--- src/rtl/q_8_8_drv.sv ---
// q_8_8_drv: initiator for the q_8_8 start/rdy operand interface.
// Issues one Q8.8 operand pair, waits the fixed latency, returns C.
module q_8_8_drv #(
  parameter int RESULT_LAT  = 2,
  parameter int TIMEOUT_CYC = 15,
  parameter int CNT_W       = 8
) (
  input  logic             clk,
  input  logic             rst_b,
  input  logic             in_valid,
  output logic             in_ready,
  input  logic [15:0]      in_a,
  input  logic [15:0]      in_b,
  output logic             start,
  output logic [15:0]      dut_a,
  output logic [15:0]      dut_b,
  input  logic [15:0]      dut_c,
  input  logic             dut_rdy,
  output logic             out_valid,
  input  logic             out_ready,
  output logic [15:0]      out_c,
  output logic [15:0]      out_a,
  output logic             err,
  output logic [CNT_W-1:0] txn_cnt,
  output logic [CNT_W-1:0] err_cnt
);

  localparam int TW = (TIMEOUT_CYC > 1) ? $clog2(TIMEOUT_CYC + 1) : 1;
  localparam int LW = (RESULT_LAT > 1) ? $clog2(RESULT_LAT + 1) : 1;

  typedef enum logic [2:0] {
    S_IDLE,
    S_REQ,
    S_WAIT,
    S_CAP,
    S_OUT
  } state_t;

  state_t        state;
  logic [TW-1:0] tcnt;
  logic [LW-1:0] lcnt;

  assign in_ready = (state == S_IDLE);

  always_ff @(posedge clk or negedge rst_b) begin
    if (!rst_b) begin
      state     <= S_IDLE;
      start     <= 1'b0;
      dut_a     <= '0;
      dut_b     <= '0;
      out_valid <= 1'b0;
      out_c     <= '0;
      out_a     <= '0;
      err       <= 1'b0;
      txn_cnt   <= '0;
      err_cnt   <= '0;
      tcnt      <= '0;
      lcnt      <= '0;
    end else begin
      err <= 1'b0;
      unique case (state)
        S_IDLE: begin
          if (in_valid) begin
            dut_a <= in_a;
            dut_b <= in_b;
            start <= 1'b1;
            tcnt  <= '0;
            state <= S_REQ;
          end
        end
        S_REQ: begin
          if (dut_rdy) begin
            start <= 1'b0;
            lcnt  <= LW'(RESULT_LAT - 1);
            // a one-cycle latency has no wait phase at all
            if (RESULT_LAT == 1) state <= S_CAP;
            else                 state <= S_WAIT;
          end else if (tcnt == TW'(TIMEOUT_CYC - 1)) begin
            start <= 1'b0;
            err   <= 1'b1;
            if (err_cnt != '1) err_cnt <= err_cnt + 1'b1;
            state <= S_IDLE;
          end else begin
            tcnt <= tcnt + 1'b1;
          end
        end
        S_WAIT: begin
          if (lcnt == LW'(1)) state <= S_CAP;
          else                lcnt  <= lcnt - 1'b1;
        end
        S_CAP: begin
          out_c     <= dut_c;
          out_a     <= dut_a;
          out_valid <= 1'b1;
          state     <= S_OUT;
        end
        S_OUT: begin
          if (out_ready) begin
            out_valid <= 1'b0;
            txn_cnt   <= txn_cnt + 1'b1;
            state     <= S_IDLE;
          end
        end
        default: state <= S_IDLE;
      endcase
    end
  end

endmodule

--- config.mk ---
export PLATFORM = ihp-sg13g2
export DESIGN_NAME = q_8_8_drv
export DESIGN_NICKNAME = d
export VERILOG_FILES = /design/src/rtl/q_8_8_drv.sv
export SDC_FILE = /design/constraint.sdc
export NUM_CORES = 1
export LEC_CHECK = 0
export ABC_AREA = 1
export BUFFER_PORTS_ARGS = -buffer_cell sg13g2_buf_4
export CAP_MARGIN = 20
export CELL_PAD_IN_SITES_DETAIL_PLACEMENT = 1
export CELL_PAD_IN_SITES_GLOBAL_PLACEMENT = 1
export CORE_UTILIZATION = 44
export CTS_CLUSTER_DIAMETER = 30
export DETAILED_ROUTE_END_ITERATION = 8
export PLACE_DENSITY = 0.84
export SETUP_SLACK_MARGIN = 0.02
export SLEW_MARGIN = 25
export SYNTH_ARGS = -nofsm -noshare
export SYNTH_HDL_FRONTEND = slang
export SYNTH_SLANG_ARGS = --single-unit
--- constraint.sdc ---
create_clock -name clk -period 2 [get_ports clk]
set_input_delay 0.2 -clock clk [delete_from_list [all_inputs] [get_ports clk]]
set_output_delay 0.2 -clock clk [all_outputs]
set_load 0.05 [all_outputs]
Yosys cells after proc, flatten, opt, wreduce, memory -nomap -nowiden

Index checks and enable logic that the tools add are counted.

Register bits: 92
Latch bits: 0
Memory bits (writable): 0
Bits in read-only memories: 0
Input bits: 53
Output and inout port bits: 84
Memories kept: 0

$add $sub $neg: 4
Multiply operators: 0
Div/mod/pow operators: 0
$lt $le $gt $ge: 0
Eq/ne operators: 15
Shifts and indexed selects: 0
Mux-type cells: 22
Bitwise logic cells: 1
Reductions and logical operators: 12

Operators by type and width:

| operator                                                           | number |
|---|---|
| 8-bit by 1-bit adder with 8-bit output, second input constant      | 2 |
| 3-bit 2-to-1 mux                                                   | 5 |
| 3-bit case mux with 5 select lines                                 | 1 |
| 2-bit != test, second input constant                               | 7 |
| 4-bit 2-to-1 mux                                                   | 3 |
| 4-bit AND reduction                                                | 3 |
| 8-bit != test, second input constant                               | 1 |
| 4-bit case mux with 2 select lines                                 | 1 |
| 1-bit 2-to-1 mux                                                   | 7 |
| 3-bit by 2-bit == test with 1-bit output, second input constant    | 2 |
| 2-bit AND reduction                                                | 3 |
| 3-bit AND reduction                                                | 2 |
| 2-bit nonzero test                                                 | 3 |
| 4-bit by 1-bit adder with 4-bit output, second input constant      | 1 |
| 4-bit == test, second input constant                               | 1 |
| 2-bit 2-to-1 mux                                                   | 2 |
| 1-bit case mux with 2 select lines                                 | 2 |
| 2-bit case mux with 2 select lines                                 | 1 |
| 3-bit by 1-bit == test with 1-bit output, second input constant    | 1 |
| 3-bit == test, second input constant                               | 1 |
| 3-bit zero test                                                    | 1 |
| 3-bit != test, second input constant                               | 1 |
| 2-bit by 1-bit == test with 1-bit output, second input constant    | 1 |
| 2-bit by 1-bit subtractor with 2-bit output, second input constant | 1 |
| 1-bit NOT                                                          | 1 |

Depth between registers and ports, before layout

Gate-level depths: netlist of the first run.

Depth after elaboration: 4
Depth in mapped cells: 10
Gate-level depth less buffers: 10

Worst setup path before layout of the first run

No wires, ideal clock.

Path kind: register to register
From: reg state[0]
To: reg dut_a[0]
Library setup time: 0.124 ns
Data arrival time: 1.123 ns
Required time: 1.876 ns
Slack: 0.753 ns
Stages on the path, launching flop included: 9
Path buffers: 2
Period minus slack after synthesis: 1.247 ns
Path through: dfrbpq_1 nor2_1 inv_1 nor2_1 nand2_2 buf_4 buf_4 nor2_1 a21oi_1

Cells in the longest elaborated chain, start to end: 2

RTL lines:

| element                              | RTL line | RTL |
|---|---|---|
| start: declaration                   | 39       | `state_t state;` |
| start signal: assignment             | 47       | `state <= S_IDLE;` |
| start signal: assignment             | 68       | `state <= S_REQ;` |
| start signal: assignment             | 76       | `if (RESULT_LAT == 1) state <= S_CAP;` |
| 3-bit zero test                      | --       |  |
| via in_ready                         | 11       | `output logic in_ready,` |
| 2-bit AND reduction (no source line) | --       |  |
| end signal: assignment               | 64       | `dut_a <= in_a;` |
| end: declaration                     | 15       | `output logic [15:0] dut_a,` |

The timed path passes the listed nets, and every way through them passes these cells.
A chain may end at the register's enable or synchronous reset.

Worst setup path after layout of the first run

From: reg err_cnt[0]
To: reg err_cnt[2]

Cells in the longest elaborated chain, start to end: 2

RTL lines:

| element                                                                                        | RTL line | RTL |
|---|---|---|
| start: declaration                                                                             | 25       | `output logic [CNT_W-1:0] err_cnt` |
| start signal: assignment                                                                       | 81       | `if (err_cnt != '1) err_cnt <= err_cnt + 1'b1;` |
| parallel branches: the longest is 2 deep, another holds 8-bit by 1-bit adder with 8-bit output | --       |  |

Several ways; the timed one is not identified.

==> results.md, run 1 <==
- Largest net degree at the start of global routing: 17
- Violated checks: max-fanout violations
- Clk slew on worst S/H paths: about 0.030 ns
- Final nets: 539
- Clock skew: ~0.0021 ns
- WL final: 15000 um
- CP Max Fanout: 8
- RSZ-0062 raised after global routing: no
- Syn avg cell area: ~22 um2
- CTS Hold Buffers Added: 0
- TritonCTS Buffers: 17
- Total congestion overflow: 0
- Area growth, synth to finish: 36.3%
- Tightest Hold Check Type: input pin to flip-flop
- Measured slew at the worst slew-check pin: 0.389 ns
- Top cell type by total area after synthesis: dfrbpq_1
- Initial DRT Pass Iterations: 6
- Period Utilization, post-route: 66.3%
- Routability cong.: 0.524
- H-tree levels: 4
- Setup violators final: 0
- Via density: just under 6
- Max Root-Sink Buffers: 2
- Final Slew Violations: 0
- Setup_tns: 0 ns
- Status: finished, violations left
- Tapcell count: 0
- Max frequency: 0.754 GHz
- Sequential fraction of the synthesis area: between 60% and 70%
- LEAKAGE: slightly below 400 nW
- Synth area leaders: dfrbpq_1 65%, mux2_1 14%, nand2_1 2.9%, o21ai_1 2.6%, inv_1 2.5%
- CP arrival: about 1.5 ns
- Vias in the first global route: between 3000 and 4000
- DR WL/cell: just over 30 um
- CP startpoint kind: flip-flop
- Netlist cell types: 22
- Die X-Extent: approximately 160 um
- Fill cells: ~900
- First-pass GRT wire length: between 20000 and 25000 um
- Worst-Skew Late Latency: ~0.33 ns
- Initial antenna violation count: 0
- Hold Vio Cnt, Final: 0
- Setup bufs post-CTS: 0
- Yosys reg bits: 92
- Max VDD drop: roughly 0.015 V
- Initial Utilization: a little under half
- Post-DP HPWL: 12500 um
- Critical path type: flip-flop to flip-flop
- Crit path required time: about 2.2 ns
- Sink Count: slightly above 90
- Endpoint class of the critical path: flip-flop
- Post-CTS sizing: 0
- Max-fanout violation count: 1
- Cells after Synth: 313
- Port Buf Inserts: ~140
- Worst slew margin: 84.5%
- 1st-iter DRT viols: about 140
- Max cap viols: 0
- DR vias: between 2000 and 3000
- Share of layout cells above drive strength 1: between 30% and 40%
- Syn_nets: around 370
- Pre-CTS WS: between 0.6 and 0.7 ns
- Global Route Usage Sum: 8.14%
- # diodes: 0
- FF-to-FF path depth: 6
- Min-Delay Path Depth: 3
- CTS tree: built
- Mapped Area: 0.00689 mm2
- DIE AREA: between 0.02 and 0.03 mm2
- Number of routed nets with antenna violations: 0
- Fin crit period: 1.33 ns
- Top-Level Pins: 137
- Synth top area share: between 60% and 70%
- Ys Warns: 1
- Core area: around 0.015 mm2
- Die Y: roughly 160 um
- Worst setup margin: about 0.67 ns
- Clock Tree Root: buf_4
- DR DRC count: 0
- # rows: 32
- PD cells: approximately 840 mW/mm2
[layer usage]
metal / vias up / global-route usage (%) / wire length (um)
Metal1: 1465 / - / -
Metal2: 1323 / 21.0 / 8140
Metal3: 24 / 12.6 / 6700
Metal4: 0 / 0 / 147
Metal5: - / 0 / 0
[critical path, stage by stage, from the launching register on]
cell	delay, ns
dfrbpq_1	0.24
nand3_1	0.23
nor3_2	0.13
nand4_1	0.36
nand2_2	0.13
nand2_1	0.08
nand2_1	0.04
[where the power goes]
| group | internal [W] | switching (W) |
|---|---|---|
| clock | 0.000609 | 0.000441 |
| combinational | 0.00121 | 0.00177 |
| sequential | 0.00350 | 0.000323 |
| total | 0.00533 | 0.00254 |
[cells in the mapped netlist (all sizes together)]
cell type,n
nor3,6
o21ai,20
nand3,16
nand3b,1
a21oi,12
nor2b,5
buf,10
xor2,3
and2,1
nor2,21
inv,33
dfrbpq,92
nand4,4
xnor2,5
nand2,32
mux2,52
[registers in the layout (all words and copies together) (netlist names)]
name and count:
dut_a 16, lcnt 2, err_cnt 8, state 3, out_valid 1, start 1, out_a 16, txn_cnt 8
out_c 16, tcnt 4, err 1, dut_b 16
[layout make-up]
type	instances	area, um2	share of cell area [%]
clock inverter	4	21.8	0.232
multi-input combinational	178	2100	22.4
clock buffer	17	392	4.17
timing repair buffer	164	2180	23.3
inverter	33	185	1.97
sequential	92	4510	48.0
[worst paths after layout]
kind	to	start	slack, ns
max in group asynchronous	dut_a[10]$_DFFE_PN0P_	rst_b	1.37
worst max-delay path	err_cnt[2]$_DFFE_PN0P_	err_cnt[0]$_DFFE_PN0P_	0.67
min in group asynchronous	dut_b[4]$_DFFE_PN0P_	rst_b	0.07
worst max register to register	err_cnt[2]$_DFFE_PN0P_	err_cnt[0]$_DFFE_PN0P_	0.67
worst min register to register	txn_cnt[7]$_DFFE_PN0P_	txn_cnt[7]$_DFFE_PN0P_	0.29
worst min-delay path	dut_a[14]$_DFFE_PN0P_	in_a[14]	0.05
[cells by family after synthesis]
logic type	count (synthesis)	share of synthesized area, %
AO/OA/AOI/OAI	32	4.21
XOR/XNOR	8	1.69
buffers and inverters	43	4.11
flip-flops	92	65.4
multiplexers	52	13.7
AND/OR/NAND/NOR	86	10.9
[metrics by stage]
step | power [W] | utilization [%] | cell area [um2] | hold slack, ns | instances
floorplan | 0.00565 | - | 6890 | 0.272 | 313
global placement | 0.00680 | 59.4 | 8970 | 0.281 | 467
detailed placement | 0.00688 | 59.4 | 8970 | 0.287 | 467
CTS | 0.00795 | 62.2 | 9390 | 0.0383 | 488
global route | 0.00821 | 62.2 | 9390 | 0.0212 | 488
finish | 0.00786 | 62.2 | 9390 | 0.0499 | 488
[cells in the final DEF (no fill, tap or decap), types with 4 or more instances in the layout]
cell / instances
nand2_1: 28
nand3_1: 16
nand2_2: 4
buf_4: 137
buf_1: 25
mux2_1: 52
nor2b_1: 5
a21oi_1: 12
nor2_1: 18
xnor2_1: 5
nand4_1: 4
buf_8: 16
dfrbpq_1: 92
nor3_2: 4
inv_1: 36
o21ai_1: 20
Power figures use the tool's default switching activity.
==> run 2: changes to the inputs <==
- CORE_UTILIZATION: 44 -> 41
- PLACE_DENSITY: 0.84 -> 0.78
- clock period: 2 -> 1.31 ns (I/O delays scaled with it)
==> results.md, run 2 (synthesized netlist as in run 1, its figures left out) <==
- # rows: 33
- Fin crit period: approximately 1.2 ns
- Max-fanout violation count: 1
- Worst slew margin: approximately 90%
- Final nets: ~600
- Worst reg2reg startpoint: state[0]$_DFFE_PN0P_
- CP Max Fanout: 8
- DR DRC count: 0
- 1st-iter DRT viols: 150
- H-tree levels: 4
- Final Slew Violations: 0
- Initial DRT Pass Iterations: 4
- Post-DP HPWL: 12200 um
- Total congestion overflow: 0
- Metal3 Use GR: 12.6%
- Endpoint class of the critical path: flip-flop
- Tightest Hold Check Type: input pin to flip-flop
- Clock skew: about 0.0057 ns
- Pre-CTS WS: roughly 0.18 ns
- WHS: between 0.02 and 0.03 ns
- DR WL/cell: between 30 and 40 um
- Largest net degree at the start of global routing: 17
- Worst-Skew Late Latency: around 0.34 ns
- Fill cells: roughly 940
- Hold Vio Cnt, Final: 0
- Fin cells: roughly 550
- Via density: 5.50
- Top-Level Pins: 137
- Measured slew at the worst slew-check pin: roughly 0.31 ns
- Global Route Usage Sum: 8.44%
- Crit path from: state[0]$_DFFE_PN0P_
- Commonest non-fill, non-tap cells in the layout: 138 x buf_4, 92 x dfrbpq_1, 52 x mux2_1, 49 x dlygate4sd3_1, 36 x inv_1
- Core area: approximately 0.016 mm2
- PD cells: 1190 mW/mm2
- Clk slew on worst S/H paths: approximately 0.04 ns
- Dpl cell area: 0.00903 mm2
- Initial antenna violation count: 0
- GRT busiest layer: Metal2
- CP startpoint kind: flip-flop
- GR Layer Usage Metal2: 22.1%
- Routability cong.: ~0.55
- Status: finished, violations left
- Worst Hold Launch: out_ready
- Max cap viols: 0
- Max Root-Sink Buffers: 2
- CTS tree: built
- Setup violators final: 0
- Share of layout cells above drive strength 1: approximately 32%
- Commonest non-fill, non-tap cell in the layout: buf_4
- Vias in the first global route: between 3000 and 4000
- Clock Tree Root: buf_4
- Sink Count: 92
- Die Y: roughly 160 um
- Area growth, synth to finish: 49.2%
- GR Metal4 Demand/Resource: 0%
- # diodes: 0
- First-pass GRT wire length: about 25000 um
- Worst setup margin: 0.149 ns
- Crit path required time: between 1.5 and 2 ns
- LEAKAGE: between 400 and 500 nW
- Initial Utilization: between 40% and 50%
- Max VDD drop: between 0.03 and 0.04 V
- DR vias: 3008
- CP arrival: 1.37 ns
- Port Buf Inserts: around 140
- Period Utilization, post-route: around nine tenths
- Max frequency: roughly 0.86 GHz
- TritonCTS Buffers: 17
- Critical path type: flip-flop to flip-flop
- Tapcell count: 0
- Number of routed nets with antenna violations: 0
- Violated checks: max-fanout violations
- Fin area: around 0.010 mm2
- WL final: roughly 17000 um
- Total chip power: about 0.012 W
- DIE AREA: around 0.027 mm2
- Die X-Extent: about 160 um
- Placed instance count: around 470
run 2: repair_timing:
action	in CTS	in global routing
hold endpoints to repair	49	0
setup endpoints to repair	0	1
resized for setup	0	1
setup buffers	0	5
hold buffers	49	0
run 2: worst paths after layout:
check                                               to  slack, ns  cells past startpoint
worst max-delay path              dut_a[3]$_DFFE_PN0P_       0.15                      6
worst min-delay path              state[2]$_DFFE_PN0P_       0.03                      4
worst max register to register    dut_a[3]$_DFFE_PN0P_       0.15                      6
worst min register to register   out_a[13]$_DFFE_PN0P_       0.30                      2
max in group asynchronous       err_cnt[0]$_DFFE_PN0P_       0.48                      4
min in group asynchronous        dut_b[14]$_DFFE_PN0P_       0.37                      2
run 2: area by class of cell:
cell class	instances	area (um2)	share of cell area (%)
Inverter	33	185	1.80
Multi-Input combinational cell	178	2100	20.4
Sequential cell	92	4510	43.8
Clock inverter	4	21.8	0.212
Clock buffer	17	392	3.81
Timing Repair Buffer	223	3080	29.9
run 2: layer usage:
layer,wire length (um),share of wire [%],vias up
Metal4,101,0.61,0
Metal3,7070,42,21
Metal1,-,-,1587
Metal5,0,0,-
Metal2,9480,57,1400
run 2: power by group:
| group | switching (W) | internal [W] | total, W |
|---|---|---|---|
| Combinational | 0.00277 | 0.00194 | 0.00471 |
| Sequential | 0.000503 | 0.00535 | 0.00585 |
| Clock | 0.000697 | 0.000930 | 0.00163 |
| Total | 0.00397 | 0.00822 | 0.0122 |
run 2: worst max-delay path, cell delays in order, from the launching register on:
cell,delay [ns]
dfrbpq_1,0.21
nor2_1,0.08
inv_1,0.07
nor2_1,0.11
nand2_2,0.13
buf_1,0.22
mux2_1,0.21
run 2: stage by stage:
stage                     util, %  TNS (ns)
after floorplan                 -         0
after global placement       56.1         0
after detailed placement     56.1         0
after CTS                    63.6         0
after global routing         63.8   -0.0213
final                        63.8         0
==> run 3: changes to the inputs <==
- ABC_AREA: 1 -> unset
- CORE_UTILIZATION: 41 -> 42
- PLACE_DENSITY: 0.78 -> 0.79
==> results.md, run 3 <==
- Commonest non-fill, non-tap cells in the layout: 137 x buf_4, 92 x dfrbpq_1, 66 x mux2_1, 50 x dlygate4sd3_1, 22 x buf_1
- PD cells: between 1000 and 1500 mW/mm2
- Synth area leaders: dfrbpq_1 66%, mux2_1 18%, xnor2_1 2.1%, nand2_1 1.6%, nand3_1 1.1%
- Clock Tree Root: buf_4
- Register share of total power: 47.7%
- Metal2 wire length: 10400 um
- Total congestion overflow: 0
- Metal4 Wirelength: between 300 and 400 um
- Clock skew: about 0.0061 ns
- Switching Share: 32.7%
- Final nets: about 560
- Int Power: ~0.0084 W
- Die X-Extent: around 160 um
- Port Buf Inserts: 136
- Endpoint class of the critical path: output pin
- WL Metal3: between 6000 and 7000 um
- Clk slew on worst S/H paths: around 0.030 ns
- Most common cell in the netlist: dfrbpq_1
- TritonCTS Buffers: 17
- Clock Power Share: 13.1%
- Yosys reg bits: between 90 and 100
- Syn_nets: between 300 and 400
- Top-Level Pins: 137
- CP arrival: approximately 1.1 ns
- Top cell type by total area after synthesis: dfrbpq_1
- Area of the multi-input gates: ~0.0022 mm2
- Crit path required time: 1.18 ns
- DIE AREA: between 0.02 and 0.03 mm2
- Max Root-Sink Buffers: 2
- Routability cong.: between 0.4 and 0.5
- Ys Warns: 1
- Violated checks: max-fanout violations
- Final Slew Violations: 0
- Synth top area share: about 66%
- Global Route Usage Sum: around 9.0%
- Hold Vio Cnt, Final: 0
- Via density: just under 6
- Post-layout utilization of the core: between 60 and 70%
- Net Sw Power: 0.00410 W
- Commonest non-fill, non-tap cell in the layout: buf_4
- Core area: approximately 0.016 mm2
- Initial antenna violation count: 0
- Area growth, synth to finish: 49.9%
- Share of layout cells above drive strength 1: between 30 and 40%
- Area occupied by registers: 0.00451 mm2
- First-pass GRT wire length: 25500 um
- Tightest Hold Check Type: input pin to flip-flop
- Initial DRT Pass Iterations: 4
- # rows: 33
- Sink Count: between 90 and 100
- Vias in the first global route: between 3000 and 4000
- Tapcell count: 0
- Die Y: roughly 160 um
- Measured slew at the worst slew-check pin: 0.287 ns
- Synth top cells by count: 92 x dfrbpq_1, 66 x mux2_1, 15 x nand2_1
- CTS tree: built
- Number of routed nets with antenna violations: 0
- Max VDD drop: 0.0191 V
- Post-DP HPWL: 11900 um
- WHS: between 0.02 and 0.025 ns
- Period Utilization, post-route: 91.2%
- Status: finished, violations left
- LEAKAGE: approximately 400 nW
- Worst slew margin: about 89%
- CP Max Fanout: 6
- 1st-iter DRT viols: 160
- Mapped Area: between 0.006 and 0.007 mm2
- Largest net degree at the start of global routing: 17
- Fin crit period: ~1.2 ns
- Gate power share: between 30% and 40%
- DR WL/cell: roughly 34 um
- RSZ-0062 raised after global routing: yes
- Setup_tns: 0 ns
- Netlist cell types: 27
- Worst-Skew Late Latency: ~0.34 ns
- Top_reg_cell synth: dfrbpq_1
- Dpl cell area: between 0.008 and 0.009 mm2
- Sequential fraction of the synthesis area: roughly 66%
- Total chip power: 0.0125 W
- CP startpoint kind: flip-flop
- Syn avg cell area: around 25 um2
- Cells after Synth: 271
- Initial Utilization: 43.1%
- Fill cells: 878
- DR vias: between 2000 and 3000
- Critical path type: flip-flop to output pin
- Setup violators final: 0
- Fin area: slightly above 0.01 mm2
- Max cap viols: 0
- DR DRC count: 0
- WL final: between 15000 and 20000 um
- # diodes: 0
- H-tree levels: 4
- Max-fanout violation count: 1
- Max frequency: ~0.84 GHz
- Setup bufs post-CTS: 0
- Flop-to-flop setup slack: between 0.1 and 0.15 ns
[run 3: power groups by stage]
stage	logic, W	clock network, W	registers (W)
floorplan	0.00129	0	0.00756
global placement	0.00471	0	0.00595
detailed placement	0.00479	0	0.00599
CTS	0.00491	0.00166	0.00596
global route	0.00517	0.00178	0.00609
finish	0.00492	0.00164	0.00597
[run 3: path summary, 6_finish.rpt]
kind	from	endpoint	cells past startpoint
min in group asynchronous	rst_b	dut_a[8]$_DFFE_PN0P_	2
worst max register to register	state[2]$_DFFE_PN0P_	dut_b[4]$_DFFE_PN0P_	5
worst min-delay path	dut_rdy	state[1]$_DFFE_PN0P_	3
worst min register to register	txn_cnt[7]$_DFFE_PN0P_	txn_cnt[7]$_DFFE_PN0P_	1
max in group asynchronous	rst_b	dut_a[10]$_DFFE_PN0P_	4
worst max-delay path	state[2]$_DFFE_PN0P_	in_ready	4
[run 3: kinds of logic after synthesis]
kind of cell	share of synthesized area, %
simple gates	8.34
compound gates	2.82
xor+xnor	2.77
mux	17.6
flops	66.2
buf+inv	2.32
[run 3: timing repair]
action,4_1_cts,5_1_grt
hold endpoints to repair,50,1
hold buffers,49,1
endpoints found under the setup margin,0,9
gates resized for setup,0,2
[run 3: routing by layer]
metal | vias to the layer above | part of all wire [%] | GRT usage (%)
Metal5 | - | 0 | 0
Metal4 | 0 | 1.8 | 0.189
Metal3 | 36 | 37 | 11.6
Metal2 | 1383 | 61 | 25.7
Metal1 | 1491 | - | -
[run 3: critical path, stage by stage, from the launching register on]
cell and delay, ns:
dfrbpq_1 0.21, buf_1 0.11, nor3_2 0.10, buf_1 0.15, buf_4 0.16
[run 3: layout make-up]
type	count	area share, %
Clock buffer	17	3.84
Clock inverter	4	0.213
Inverter	12	0.640
Multi-Input combinational cell	159	21.1
Sequential cell	92	44.2
Timing Repair Buffer	221	30.1
[run 3: through the flow]
stage | worst slack (ns) | cells
6_report | 0.116 | 505
3_3_place_gp | 0.189 | 434
2_1_floorplan | 0.0864 | 271
5_1_grt | -0.00885 | 505
4_1_cts | 0.0722 | 504
3_5_place_dp | 0.0824 | 434
